--- config.mk ---
export PLATFORM = ihp-sg13g2
export DESIGN_NAME = bitwise_seq
export DESIGN_NICKNAME = d
export VERILOG_FILES = /design/src/rtl/bitwise_seq.sv
export SDC_FILE = /design/constraint.sdc
export NUM_CORES = 1
export LEC_CHECK = 0
export BUFFER_PORTS_ARGS = -buffer_cell sg13g2_buf_2
export CORE_MARGIN = 17
export CORE_UTILIZATION = 25
export DETAILED_ROUTE_END_ITERATION = 7
export PLACE_DENSITY_LB_ADDON = 0.05
export SLEW_MARGIN = 40
export SYNTH_ARGS = -nofsm -noshare
export SYNTH_HDL_FRONTEND = slang
export SYNTH_SLANG_ARGS = --single-unit
--- constraint.sdc ---
create_clock -name clk -period 2.1 [get_ports clk]
set_clock_uncertainty 0.1 [all_clocks]
set_input_delay 0.315 -clock clk [delete_from_list [all_inputs] [get_ports clk]]
set_output_delay 0.315 -clock clk [all_outputs]
set_load 0.01 [all_outputs]
--- src/rtl/bitwise_seq.sv ---
// Handshaked bitwise / rotate-through-carry unit: AND/OR/XOR in one cycle,
// rotate on the {carry, result} ring one bit per cycle, optional output inversion.
module bitwise_seq #(
   parameter int WIDTH = 8,
   parameter int SHW   = $clog2(WIDTH)
) (
   input  logic             clk,
   input  logic             rst,
   input  logic             in_valid,
   output logic             in_ready,
   input  logic [WIDTH-1:0] a,
   input  logic [WIDTH-1:0] b,
   input  logic [3:0]       op,
   input  logic             cin,
   output logic             out_valid,
   input  logic             out_ready,
   output logic [WIDTH-1:0] q,
   output logic             cout,
   output logic             zero,
   output logic             parity
);

   typedef enum logic [1:0] {IDLE, SHIFT, DONE} state_t;

   state_t           state, state_n;
   logic [WIDTH-1:0] r, r_n;
   logic             c, c_n;
   logic [SHW-1:0]   cnt, cnt_n;
   logic             dir, dir_n;
   logic             inv, inv_n;
   logic             flag_ld;
   logic             accept;
   logic [WIDTH-1:0] logic_res;
   logic [WIDTH-1:0] step_r;
   logic             step_c;
   logic [SHW-1:0]   n;

   assign n         = b[SHW-1:0];
   assign out_valid = (state == DONE);
   assign in_ready  = (state == IDLE) | ((state == DONE) & out_ready);
   assign accept    = in_valid & in_ready;
   assign q         = r;
   assign cout      = c;

   // One step around the (WIDTH+1)-bit ring formed by carry and result.
   assign step_r = dir ? {c, r[WIDTH-1:1]} : {r[WIDTH-2:0], c};
   assign step_c = dir ? r[0] : r[WIDTH-1];

   always_comb begin
      logic_res = a ^ b;
      case (op[1:0])
         2'b00:   logic_res = a & b;
         2'b01:   logic_res = a | b;
         default: logic_res = a ^ b;
      endcase
   end

   always_comb begin
      state_n = state;
      r_n     = r;
      c_n     = c;
      cnt_n   = cnt;
      dir_n   = dir;
      inv_n   = inv;
      flag_ld = 1'b0;

      case (state)
         SHIFT: begin
            cnt_n = cnt - 1'b1;
            if (cnt == SHW'(1)) begin
               r_n     = step_r ^ {WIDTH{inv}};
               c_n     = step_c ^ inv;
               flag_ld = 1'b1;
               state_n = DONE;
            end else begin
               r_n = step_r;
               c_n = step_c;
            end
         end
         DONE: begin
            if (out_ready) state_n = IDLE;
         end
         default: state_n = IDLE;
      endcase

      // An accept in DONE (same cycle as the handshake) behaves exactly like one from IDLE.
      if (accept) begin
         inv_n = op[2];
         dir_n = op[3];
         if (op[1:0] != 2'b11) begin
            r_n     = logic_res ^ {WIDTH{op[2]}};
            c_n     = cin ^ op[2];
            flag_ld = 1'b1;
            state_n = DONE;
         end else if (n == '0) begin
            r_n     = a ^ {WIDTH{op[2]}};
            c_n     = cin ^ op[2];
            flag_ld = 1'b1;
            state_n = DONE;
         end else begin
            r_n     = a;
            c_n     = cin;
            cnt_n   = n;
            state_n = SHIFT;
         end
      end
   end

   always_ff @(posedge clk or posedge rst) begin
      if (rst) begin
         state  <= IDLE;
         r      <= '0;
         c      <= 1'b0;
         cnt    <= '0;
         dir    <= 1'b0;
         inv    <= 1'b0;
         zero   <= 1'b0;
         parity <= 1'b0;
      end else begin
         state <= state_n;
         r     <= r_n;
         c     <= c_n;
         cnt   <= cnt_n;
         dir   <= dir_n;
         inv   <= inv_n;
         if (flag_ld) begin
            zero   <= (r_n == '0);
            parity <= ^r_n;
         end
      end
   end

endmodule
## Yosys cells after proc, flatten, opt, wreduce, memory -nomap -nowiden

Index checks and enable logic that the tools add are counted.

- Bits of input ports: 25
- Logic and storage cells: 62
- Output and inout port bits: 13
- Flip-flop bits (word level): 18

- Equal/unequal tests: 7
- Bitwise operators: 11
- Add/sub/neg operators: 1
- Reductions and logical operators: 7
- Mux-type cells: 28

Operator list:

| kind | number |
|---|---|
| 8-bit two-way mux | 6 |
| 8-bit bitwise XOR | 4 |
| 8-bit case mux with 2 select lines | 1 |
| 3-bit two-way mux | 4 |
| 1-bit two-way mux | 11 |
| 2-bit two-way mux | 5 |
| 8-bit bitwise AND | 1 |
| 8-bit logical NOT | 1 |
| 8-bit OR | 1 |
| 8-bit parity | 1 |
| 2-bit by 1-bit equality test with 1-bit output (second input constant) | 2 |
| 2-bit logical NOT | 2 |
| 2-bit case mux with 2 select lines | 1 |
| 3-bit by 1-bit equality test with 1-bit output (second input constant) | 1 |
| 3-bit logical NOT | 1 |
| 3-bit by 1-bit != test with 1-bit output (second input constant) | 1 |
| 3-bit != test (second input constant) | 1 |
| 3-bit by 1-bit subtractor with 3-bit output (second input constant) | 1 |
| 1-bit bitwise AND | 2 |
| 2-bit equality test (second input constant) | 1 |
| 2-bit != test (second input constant) | 1 |
| 2-bit AND reduction | 1 |
| 2-bit nonzero test | 1 |
| 1-bit bitwise XOR | 2 |
| 1-bit OR | 1 |

## Longest topological paths before layout

Gate-level depths: netlist of the first run.

- Depth after elaboration: 6
- Gate-level depth with buffers: 12
- Mapped depth without buffers: 10

## Worst setup path after synthesis of the first run

OpenSTA, ideal clock, no wires.

- Kind: input -> register
- Start point: in op[1]
- End point: reg parity
- Setup time: 0.129 ns
- Data arrival time: 1.464 ns
- Path buffers: 2
- Cell stages on the path: 12
- Data required time: 1.871 ns
- Slack: 0.407 ns
- Cell sequence: buf_8 or2_1 buf_4 o21ai_1 a221oi_1 a221oi_1 a21o_2 xnor2_1 xnor2_1 xnor2_1 xnor2_1 o21ai_1

- Longest elaborated chain between the ends: 6
- Elaborated cells between the ends (all ways): 10
- Classes of those cells: 2 x eq/ne; 5 x mux; 1 x bitwise; 2 x reduce/logical

RTL lines:

| item | line | RTL |
|---|---|---|
| from (decl) | 13 | `input logic [3:0] op,` |
| 2-bit by 1-bit equality test with 1-bit output / 2-bit logical NOT (equally long branches) | 51 | `case (op[1:0])` |
| 8-bit case mux with 2 select lines | 51 |  |
| 8-bit bitwise XOR | 91 | `r_n = logic_res ^ {WIDTH{op[2]}};` |
| 8-bit two-way mux (*) | 90 | `if (op[1:0] != 2'b11) begin` |
| 8-bit two-way mux (*) | 87 | `if (accept) begin` |
| via r_n[5] | 26 | `logic [WIDTH-1:0] r, r_n;` |
| 8-bit parity (*) | 128 | `parity <= ^r_n;` |
| to (signal assigned) | 128 |  |
| to (decl) | 20 | `output logic parity` |

Mark *: on every way through the listed nets, which the timed path passes. The rest lies on a longest branch.
A chain may end at the register's enable or synchronous reset.

## Final worst setup path of the first run

- Start point: reg cnt[0]
- End point: reg parity

- Elaborated cells between the ends (all ways): 10
- Classes of those cells: 1 x eq/ne; 8 x mux; 1 x reduce/logical

RTL lines:

| item | line | RTL |
|---|---|---|
| from (decl) | 28 | `logic [SHW-1:0] cnt, cnt_n;` |
| from (signal assigned) | 123 | `cnt <= cnt_n;` |
| 3-bit by 1-bit equality test with 1-bit output | 70 | `if (cnt == SHW'(1)) begin` |
| 8-bit two-way mux | 70 |  |
| 8-bit two-way mux | 67 | `case (state)` |
| 8-bit two-way mux | 87 |  |
| via r_n[4] | 26 |  |
| 8-bit parity | 128 |  |

The timed path passes the listed nets, and every way through them passes these cells.

==> results of run 1 <==
-- worst paths after layout --
check,end
setup / recovery,parity
min in group asynchronous,q[1]
hold reg to reg,parity
max in group asynchronous,q[5]
setup reg to reg,parity
hold / removal,parity
-- layout by cell type, fill, tap and decap left out, drive strengths merged --
master / n
a21oi: 20
inv: 12
a221oi: 11
nand3: 6
a21o: 10
nor3: 9
xnor2: 21
or2: 8
buf: 66
xor2: 12
dfrbpq: 18
nand2: 19
nor2b: 6
nor2: 23
and2: 5
a22oi: 6
mux2: 11
or3: 1
nand2b: 3
and4: 1
o21ai: 39
nor4: 2
nand3b: 1
-- registers in the layout, indices dropped and copies added, names as in the netlist --
register  cells
dir           1
zero          1
inv           1
cout          1
cnt           3
q             8
parity        1
state         2
-- layout make-up --
type                            count  area (um2)  area share, %
Multi-Input combinational cell    214        2300           59.6
Sequential cell                    18         882           22.9
Timing Repair Buffer               61         530           13.8
Clock buffer                        5        72.6           1.89
Inverter                           10        59.9           1.56
Clock inverter                      2        10.9          0.283
-- through the flow --
stage          total power [mW]  instance area (um2)  hold slack (ns)  util (%)
2_1_floorplan              1.25                 3440            0.163         -
3_3_place_gp               1.46                 3770            0.181      28.5
3_5_place_dp               1.44                 3770            0.187      28.5
4_1_cts                    1.62                 3850            0.199      29.1
5_1_grt                    1.71                 3850            0.216      29.1
6_report                   1.60                 3850            0.191      29.1
-- metal layers --
metal   part of all wire, %  global-route usage (%)
Metal2                   51                    11.4
Metal5                    0                       0
Metal3                   48                    8.08
Metal4                 0.91                       0
-- worst max-delay path: stages, from the launching register on --
cell and delay (ns):
dfrbpq_1 0.21, inv_4 0.05, nor4_2 0.13, buf_1 0.24, mux2_2 0.23, a21o_1 0.13
o21ai_1 0.08, xnor2_1 0.14, xnor2_1 0.12, xnor2_1 0.11, xnor2_1 0.10, o21ai_1 0.06
-- where the power goes --
group	switching, mW	total, mW	internal, mW
registers	0.0892	0.717	0.628
clock network	0.0841	0.175	0.0904
logic	0.351	0.706	0.356
total	0.524	1.60	1.07
-- cells by family after synthesis --
| logic type | count (synthesis) | synth area share [%] |
|---|---|---|
| mux | 11 | 5.85 |
| compound gates | 86 | 25.9 |
| flops | 18 | 25.6 |
| xor+xnor | 33 | 13.9 |
| buf+inv | 25 | 7.65 |
| simple gates | 84 | 21.0 |
==> metrics.md, run 1 <==
| Metric | Value |
|---|---|
| P&R area growth vs syn | `11.9%` |
| Global-route wire length before repair | `12.7 mm` |
| Via count | `between 1.5k and 2k` |
| Worst slew margin | `between 80 and 90%` |
| CTS tree | `built` |
| Nets@finish | `335` |
| Hold Path Depth | `2` |
| Wire length on Metal3 | `3.90 mm` |
| Vias in the first global route | `a little over 2k` |
| Hold/Removal Path Class | `register to register` |
| Aggregate global routing overflow | `0` |
| Placed insts | `~300` |
| Yosys cell types | `32` |
| Core area | `between 10000 and 15000 um2` |
| Cells after synthesis | `approximately 260` |
| Peak supply drop | `3900 uV` |
| Fin Setup TNS | `0 ns` |
| Fin. max-slew vios | `0` |
| Reg clk slew, reported paths | `around 0.04 ns` |
| Crit Reg-Reg Startpoint | `cnt[0]` |
| CP Max Fanout | `7` |
| Post-Syn Area per Cell | `between 10 and 15 um2` |
| Area share of the largest cell type after synthesis | `about 26%` |
| Final Hold Viols | `0` |
| Reg-to-reg slack, setup | `approximately 0.26 ns` |
| Setup repair bufs after CTS | `0` |
| DR vias/cell | `around 6` |
| Synth cell count leaders | `o21ai_1, nor2_1, xnor2_1` |
| Clock period minus worst slack | `about 1.8 ns` |
| Arr. time, crit path | `approximately 1.8 ns` |
| Final worst slack | `roughly 0.26 ns` |
| Synth top area cells | `dfrbpq_1, o21ai_1, xnor2_1, a21oi_1, mux2_1` |
| Top Ports | `38` |
| DR DRC count | `0` |
| Clock Latency Late Sink | `0.19 ns` |
| Rows | `30` |
| Yosys warns | `1` |
| Setup violators final | `0` |
| Final worst-path cycle share | `~87%` |
| Slew @ Worst Pin | `0.272 ns` |
| DR WL/cell | `26.0 um` |
| Crit. End Element | `register` |
| Clock buffer depth | `2` |
| Metal4 WL | `73 um` |
| All-Layer GR Usage | `under 10%` |
| Wl on Metal2 | `slightly above 4 mm` |
| Status | `completed` |
| Mapped Area | `between 3000 and 4000 um2` |
| H-tree levels | `2` |
| Worst min-delay path startpoint | `parity` |
| Initial core utilization | `26.0%` |
| Most frequent cell after synthesis | `o21ai_1` |
| PortBufs | `37` |
| Flops & latches, synth | `18` |
| Die ar. | `~23000 um2` |
| Cts-stage hold buffer count | `0` |
| RSZ-0062 raised after global routing | `false` |
| CP startpoint | `cnt[0]` |
| Max-cap viol count | `0` |
| Reg2reg path depth | `11` |
| Peak Freq | `0.545 GHz` |
| Syn Nets | `roughly 280` |
| Antenna violations before repair | `0` |
| Req. time, crit path | `~2.1 ns` |
| Largest net degree at the start of global routing | `9` |
| Pre-antenna DRT Iters | `4` |
| Pre-CTS setup slack | `around 0.17 ns` |
| Antenna Nets Post-Route | `0` |
| Crit path kind | `register to register` |
| Clk sinks | `18` |
| Fraction of layout cells with a size suffix above 1 | `between 10% and 20%` |
| CP Launch Type | `register` |
| # Taps | `0` |
| Initial DRC Count | `93` |
| Die height | `around 150 um` |
| Post-CTS sizing | `0` |
| Area leader, netlist | `dfrbpq_1` |
| RD Place Congestion | `about 0.48` |
| Pwr dens | `415 nW/um2` |
| Post-Layout Cell Count | `just over 300` |
| Routed WL | `just over 8 mm` |
| Cts bufs inserted | `5` |
| Max-fanout violation count | `0` |
| DP HPWL | `around 6.6 mm` |
| Most used DFF post-synth | `dfrbpq_1` |
| Sequential share of the synthesized area | `25.6%` |
| Ant diodes | `0` |
| Filler Cell Count | `between 900 and 1k` |
| CTS root buf | `buf_4` |
| Chip Width | `151 um` |
| Leak Pwr | `approximately 590 nW` |
Power figures use the tool's default switching activity.
==> inputs of run 2 (changes only) <==
CORE_UTILIZATION = 23   (was 25)
==> metrics.md, run 2 (synthesized netlist as in run 1, its figures left out) <==
| Metric | Value |
|---|---|
| CP top delay family | `XOR/XNOR gates (unchanged)` |
| Clock period minus worst slack | `1.79 ns (was 1.84 ns)` |
| Pwr dens | `416 nW/um2 (was 415 nW/um2)` |
| Crit. End Element | `register (unchanged)` |
| CP Max Fanout | `7 (unchanged)` |
| DR WL/cell | `26.9 um (was 26.0 um)` |
| Aggregate global routing overflow | `0 (unchanged)` |
| CP max stage delay | `0.21 ns (was 0.24 ns)` |
| Dpl cell area | `3770 um2 (about the same)` |
| Largest net degree at the start of global routing | `9 (unchanged)` |
| Ant diodes | `0 (unchanged)` |
| Via count | `1925 (was 1874)` |
| Core area | `14300 um2 (was 13200 um2)` |
| Net Sw Frac | `33.1% (was 32.8%)` |
| Crit path top cell by count | `xnor2_1 (unchanged)` |
| PortBufs | `37 (unchanged)` |
| Reg2reg path depth | `11 (unchanged)` |
| DR DRC count | `0 (unchanged)` |
| Reg clk slew, reported paths | `0.04 ns (about the same)` |
| Cts-stage hold buffer count | `0 (unchanged)` |
| Worst slew margin | `88.1% (was 89.2%)` |
| Crit path kind | `register to register (unchanged)` |
| Fin. max-slew vios | `0 (unchanged)` |
| Routed WL | `8.43 mm (was 8.05 mm)` |
| Cts bufs inserted | `5 (unchanged)` |
| Clock Latency Late Sink | `0.19 ns (about the same)` |
| Status | `completed (unchanged)` |
| Req. time, crit path | `2.06 ns (about the same)` |
| Nets@finish | `338 (was 335)` |
| Fraction of layout cells with a size suffix above 1 | `16.6% (was 17.1%)` |
| Cell Int Power | `1.07 mW (about the same)` |
| Psw | `0.531 mW (was 0.524 mW)` |
| P&R area growth vs syn | `12.1% (was 11.9%)` |
| RSZ-0062 raised after global routing | `false (unchanged)` |
| CTS root buf | `buf_4 (unchanged)` |
| Multi-input logic area | `2300 um2 (unchanged)` |
| Initial core utilization | `24.1% (was 26.0%)` |
| Post-Layout Inst Area | `3860 um2 (was 3850 um2)` |
| DR vias/cell | `6.15 (was 6.05)` |
| Max-fanout violation count | `0 (unchanged)` |
| Chip Width | `156 um (was 151 um)` |
| Pre-antenna DRT Iters | `4 (unchanged)` |
| Antenna violations before repair | `0 (unchanged)` |
| Die height | `156 um (was 151 um)` |
| CP Launch Type | `register (unchanged)` |
| Peak supply drop | `6010 uV (was 3900 uV)` |
| # Taps | `0 (unchanged)` |
| Arr. time, crit path | `1.75 ns (was 1.80 ns)` |
| Reg-to-reg slack, setup | `0.31 ns (was 0.26 ns)` |
| Setup repair bufs after CTS | `0 (unchanged)` |
| RD Place Congestion | `0.477 (was 0.483)` |
| CP Cell Sequence | `inv_4, nor4_2, buf_2, mux2_2, a21o_1, o21ai_1, xnor2_1, xnor2_1, xnor2_1, xnor2_1, o21ai_1 (was inv_4, nor4_2, buf_1, mux2_2, a21o_1, o21ai_1, xnor2_1, xnor2_1, xnor2_1, xnor2_1, o21ai_1)` |
| Peak Freq | `0.559 GHz (was 0.545 GHz)` |
| Die ar. | `24400 um2 (was 22900 um2)` |
| WHS Endpoint | `inv (was parity)` |
| RR Endpoint | `parity (unchanged)` |
| Rows | `31 (was 30)` |
| Final worst-path cycle share | `85.2% (was 87.4%)` |
| Clock buffer depth | `2 (unchanged)` |
| Post-CTS sizing | `0 (unchanged)` |
| Slowest stage cell, crit path | `dfrbpq_1 (was buf_1)` |
| Crit Reg-Reg Startpoint | `cnt[0] (unchanged)` |
| H-tree levels | `2 (unchanged)` |
| DP HPWL | `6.99 mm (was 6.55 mm)` |
| Top Ports | `38 (unchanged)` |
| Layout Utilization | `27.0% (was 29.1%)` |
| Worst min-delay path startpoint | `inv (was parity)` |
| Slew @ Worst Pin | `0.298 ns (was 0.272 ns)` |
| Fin Setup TNS | `0 ns (unchanged)` |
| Leak Pwr | `659 nW (was 594 nW)` |
| Setup violators final | `0 (unchanged)` |
| Share of power burned in registers | `45.2% (was 44.9%)` |
| CTS tree | `built (unchanged)` |
| Clock power share | `10.6% (was 10.9%)` |
| Worst path buffer plus inverter count | `2 (unchanged)` |
| Final Hold Viols | `0 (unchanged)` |
| Commonest cells after routing, fill and taps aside | `o21ai_1, buf_2, buf_1 (was o21ai_1, buf_2, nor2_1)` |
| Clk sinks | `18 (unchanged)` |
| Hold Path Depth | `2 (unchanged)` |
| Initial DRC Count | `84 (was 93)` |
| Global-route wire length before repair | `12.9 mm (was 12.7 mm)` |
| Antenna Nets Post-Route | `0 (unchanged)` |
| Max reg flops | `8 (unchanged)` |
| Filler Cell Count | `1032 (was 951)` |
| All-Layer GR Usage | `4.70% (was 4.77%)` |
| Vias in the first global route | `1999 (was 2041)` |
| Hold/Removal Path Class | `register to register (unchanged)` |
| Register area | `882 um2 (unchanged)` |
| Max-cap viol count | `0 (unchanged)` |
| Logic pwr share | `44.2% (about the same)` |
==> run 2: changes by cell type in the layout (fill, tap and decap cells not counted), sizes merged <==
cell / change
buf: +3
==> run 2: worst max-delay path by stage <==
stage | start | end | cells after the start
after global routing | op[1] | parity | 12
final | cnt[0] | parity | 11
after detailed placement | op[1] | parity | 12
after floorplan | op[1] | parity | 12
after CTS | op[1] | parity | 12
after global placement | op[1] | parity | 12
==> run 2: per-layer routing <==
layer / GRT usage, % / vias to the layer above / routed length (um)
Metal5: 0 / - / 0
Metal2: 11.1 / 876 / 4390
Metal4: 0 / 0 / 28
Metal1: - / 1035 / -
Metal3: 7.99 / 14 / 4010
==> run 2: cell type report <==
class / instances / area share (%)
flip-flops and latches: 18 / 22.9
repair buffers: 64 / 13.9
clock buffers: 5 / 1.88
multi-input cells: 214 / 59.5
clock inverters: 2 / 0.282
inverters: 10 / 1.55
==> run 2: power by group through the flow <==
stage	registers (mW)	clock network [mW]	logic [mW]
after floorplan	0.715	0	0.530
after global placement	0.738	0	0.728
after global routing	0.742	0.191	0.798
after detailed placement	0.733	0	0.720
after CTS	0.728	0.178	0.725
final	0.726	0.171	0.709
==> run 2: worst reg2reg max path, stage by stage (launching register included) <==
cell and delay, ns:
dfrbpq_1 0.21, inv_4 0.04, nor4_2 0.15, buf_2 0.18
mux2_2 0.21, a21o_1 0.13, o21ai_1 0.08, xnor2_1 0.14
xnor2_1 0.12, xnor2_1 0.12, xnor2_1 0.11, o21ai_1 0.06
==> run 2: through the flow <==
| step | setup slack, ns | hold WS (ns) | total power [mW] | cells |
|---|---|---|---|---|
| floorplan | 0.407 | 0.163 | 1.25 | 257 |
| global placement | 0.0500 | 0.181 | 1.47 | 306 |
| detailed placement | 0.0670 | 0.178 | 1.45 | 306 |
| CTS | 0.258 | 0.191 | 1.63 | 313 |
| global route | 0.114 | 0.210 | 1.73 | 313 |
| finish | 0.311 | 0.187 | 1.61 | 313 |
==> inputs of run 3 (changes only) <==
BUFFER_PORTS_ARGS = -buffer_cell sg13g2_buf_4   (was -buffer_cell sg13g2_buf_2)
CTS_CLUSTER_DIAMETER = 30   (was not set)
==> metrics.md, run 3 (synthesized netlist as in run 1, its figures left out) <==
| Metric | Value |
|---|---|
| Max-fanout violation count | `0 (unchanged)` |
| P&R area growth vs syn | `17.8% (was 12.1%)` |
| Req. time, crit path | `2.06 ns (about the same)` |
| CP Capture Point | `parity (unchanged)` |
| Layout Utilization | `28.4% (was 27.0%)` |
| Pwr dens | `409 nW/um2 (was 416 nW/um2)` |
| Crit Reg-Reg Startpoint | `cnt[0] (unchanged)` |
| Via count | `1919 (was 1925)` |
| Setup repair bufs after CTS | `0 (unchanged)` |
| Fin Setup TNS | `0 ns (unchanged)` |
| H-tree levels | `2 (unchanged)` |
| Crit. End Element | `register (unchanged)` |
| Slowest stage cell, crit path | `nor3_1 (was dfrbpq_1)` |
| CP Launch Type | `input port (was register)` |
| Status | `completed (unchanged)` |
| Cts bufs inserted | `5 (unchanged)` |
| CP Max Fanout | `7 (unchanged)` |
| Chip Width | `156 um (unchanged)` |
| Aggregate global routing overflow | `0 (unchanged)` |
| Pre-antenna DRT Iters | `4 (unchanged)` |
| Die height | `156 um (unchanged)` |
| Antenna Nets Post-Route | `0 (unchanged)` |
| DR DRC count | `0 (unchanged)` |
| Global-route wire length before repair | `13.2 mm (was 12.9 mm)` |
| Nets@finish | `337 (was 338)` |
| RR Endpoint | `parity (unchanged)` |
| Leak Pwr | `654 nW (was 659 nW)` |
| RD Place Congestion | `0.472 (was 0.477)` |
| Reg clk slew, reported paths | `0.04 ns (about the same)` |
| Commonest non-fill, non-tap cell in the layout | `buf_4` |
| Hold/Removal Path Class | `register to register (unchanged)` |
| Die ar. | `24400 um2 (unchanged)` |
| # Taps | `0 (unchanged)` |
| Wire length on Metal3 | `3.97 mm (was 4.01 mm)` |
| Wl on Metal2 | `4.28 mm (was 4.39 mm)` |
| Post-CTS sizing | `0 (unchanged)` |
| DR vias/cell | `6.15 (about the same)` |
| Reg-to-reg slack, setup | `0.36 ns (was 0.31 ns)` |
| Core area | `14300 um2 (unchanged)` |
| Largest net degree at the start of global routing | `9 (unchanged)` |
| Commonest cells after routing, fill and taps aside | `buf_4, o21ai_1, nor2_1, buf_1, xnor2_1 (was o21ai_1, buf_2, buf_1)` |
| Arr. time, crit path | `1.70 ns (was 1.75 ns)` |
| Rows | `31 (unchanged)` |
| PortBufs | `37 (unchanged)` |
| Filler Cell Count | `1012 (was 1032)` |
| Peak supply drop | `3160 uV (was 6010 uV)` |
| DR WL/cell | `27.0 um (was 26.9 um)` |
| Initial DRC Count | `84 (unchanged)` |
| Clock Latency Late Sink | `0.19 ns (about the same)` |
| Setup violators final | `0 (unchanged)` |
| CTS tree | `built (unchanged)` |
| Peak Freq | `0.572 GHz (was 0.559 GHz)` |
| Worst slew margin | `88.6% (was 88.1%)` |
| CP max stage delay | `0.20 ns (was 0.21 ns)` |
| Crit path kind | `input port to register (was register to register)` |
| Uppermost layer routed | `Metal4 (unchanged)` |
| CP Cell Sequence | `buf_4, buf_1, buf_1, xor2_1, nor2_1, nor2_1, a21oi_1, nor3_1, xor2_1, o21ai_1, xnor2_1, o21ai_1 (was inv_4, nor4_2, buf_2, mux2_2, a21o_1, o21ai_1, xnor2_1, xnor2_1, xnor2_1, xnor2_1, o21ai_1)` |
| Final Hold Viols | `0 (unchanged)` |
| RSZ-0062 raised after global routing | `false (unchanged)` |
| Reg2reg path depth | `12 (was 11)` |
| CP startpoint | `op[0] (was cnt[0])` |
| DP HPWL | `6.99 mm (about the same)` |
| All-Layer GR Usage | `4.78% (was 4.70%)` |
| Ant diodes | `0 (unchanged)` |
| Clk sinks | `18 (unchanged)` |
| Clock buffer depth | `2 (unchanged)` |
| Max reg flops | `8 (unchanged)` |
| Initial core utilization | `24.1% (unchanged)` |
| Fin. max-slew vios | `0 (unchanged)` |
| Fraction of layout cells with a size suffix above 1 | `17.0% (was 16.6%)` |
| Metal4 WL | `182 um (was 28 um)` |
| Final worst-path cycle share | `83.3% (was 85.2%)` |
| Cts-stage hold buffer count | `0 (unchanged)` |
| CTS root buf | `buf_4 (unchanged)` |
| Antenna violations before repair | `0 (unchanged)` |
| Top Ports | `38 (unchanged)` |
| Slew @ Worst Pin | `0.285 ns (was 0.298 ns)` |
| Vias in the first global route | `2076 (was 1999)` |
| Routed WL | `8.43 mm (about the same)` |
| Max-cap viol count | `0 (unchanged)` |
| Clock period minus worst slack | `1.75 ns (was 1.79 ns)` |
## run 3: cell types whose count changed in the layout (fill, tap and decap cells not counted), sizes merged
cell / change
buf: -1
## run 3: worst min path at each step
stage | startpoint | to | slack [ns] | cells after the start
finish | inv | inv | 0.19 | 2
global route | op[3] | dir | 0.21 | 2
CTS | inv | inv | 0.19 | 2
detailed placement | inv | inv | 0.18 | 2
global placement | inv | inv | 0.18 | 2
floorplan | inv | inv | 0.16 | 2
## run 3: power breakdown
part	switching (mW)	internal (mW)
Sequential	0.0981	0.628
Clock	0.0841	0.0904
Combinational	0.352	0.403
## run 3: final cells by class
| type | instances | area (um2) | share of cell area [%] |
|---|---|---|---|
| Clock buffer | 5 | 72.6 | 1.79 |
| Clock inverter | 2 | 10.9 | 0.269 |
| Inverter | 10 | 59.9 | 1.48 |
| Multi-Input combinational cell | 214 | 2300 | 56.7 |
| Sequential cell | 18 | 882 | 21.8 |
| Timing Repair Buffer | 63 | 731 | 18.0 |
## run 3: per-layer routing
| layer | vias up | track usage (%) |
|---|---|---|
| Metal5 | - | 0 |
| Metal4 | 0 | 0.298 |
| Metal3 | 28 | 8.06 |
| Metal2 | 858 | 11.1 |
| Metal1 | 1033 | - |
## run 3: stage by stage
step	std cells	hold slack, ns	power [mW]	area, um2	setup WS [ns]
after floorplan	257	0.163	1.25	3440	0.407
after global placement	305	0.181	1.52	3970	0.0749
after detailed placement	305	0.179	1.50	3970	0.115
after CTS	312	0.190	1.68	4050	0.311
after global routing	312	0.212	1.78	4050	0.155
final	312	0.188	1.66	4050	0.352
## run 3: worst max-delay path, delay by kind of cell
kind,cells,cell delay [ns]
compound gates,3,0.25
buf+inv,3,0.39
simple gates,3,0.31
xor+xnor,3,0.44
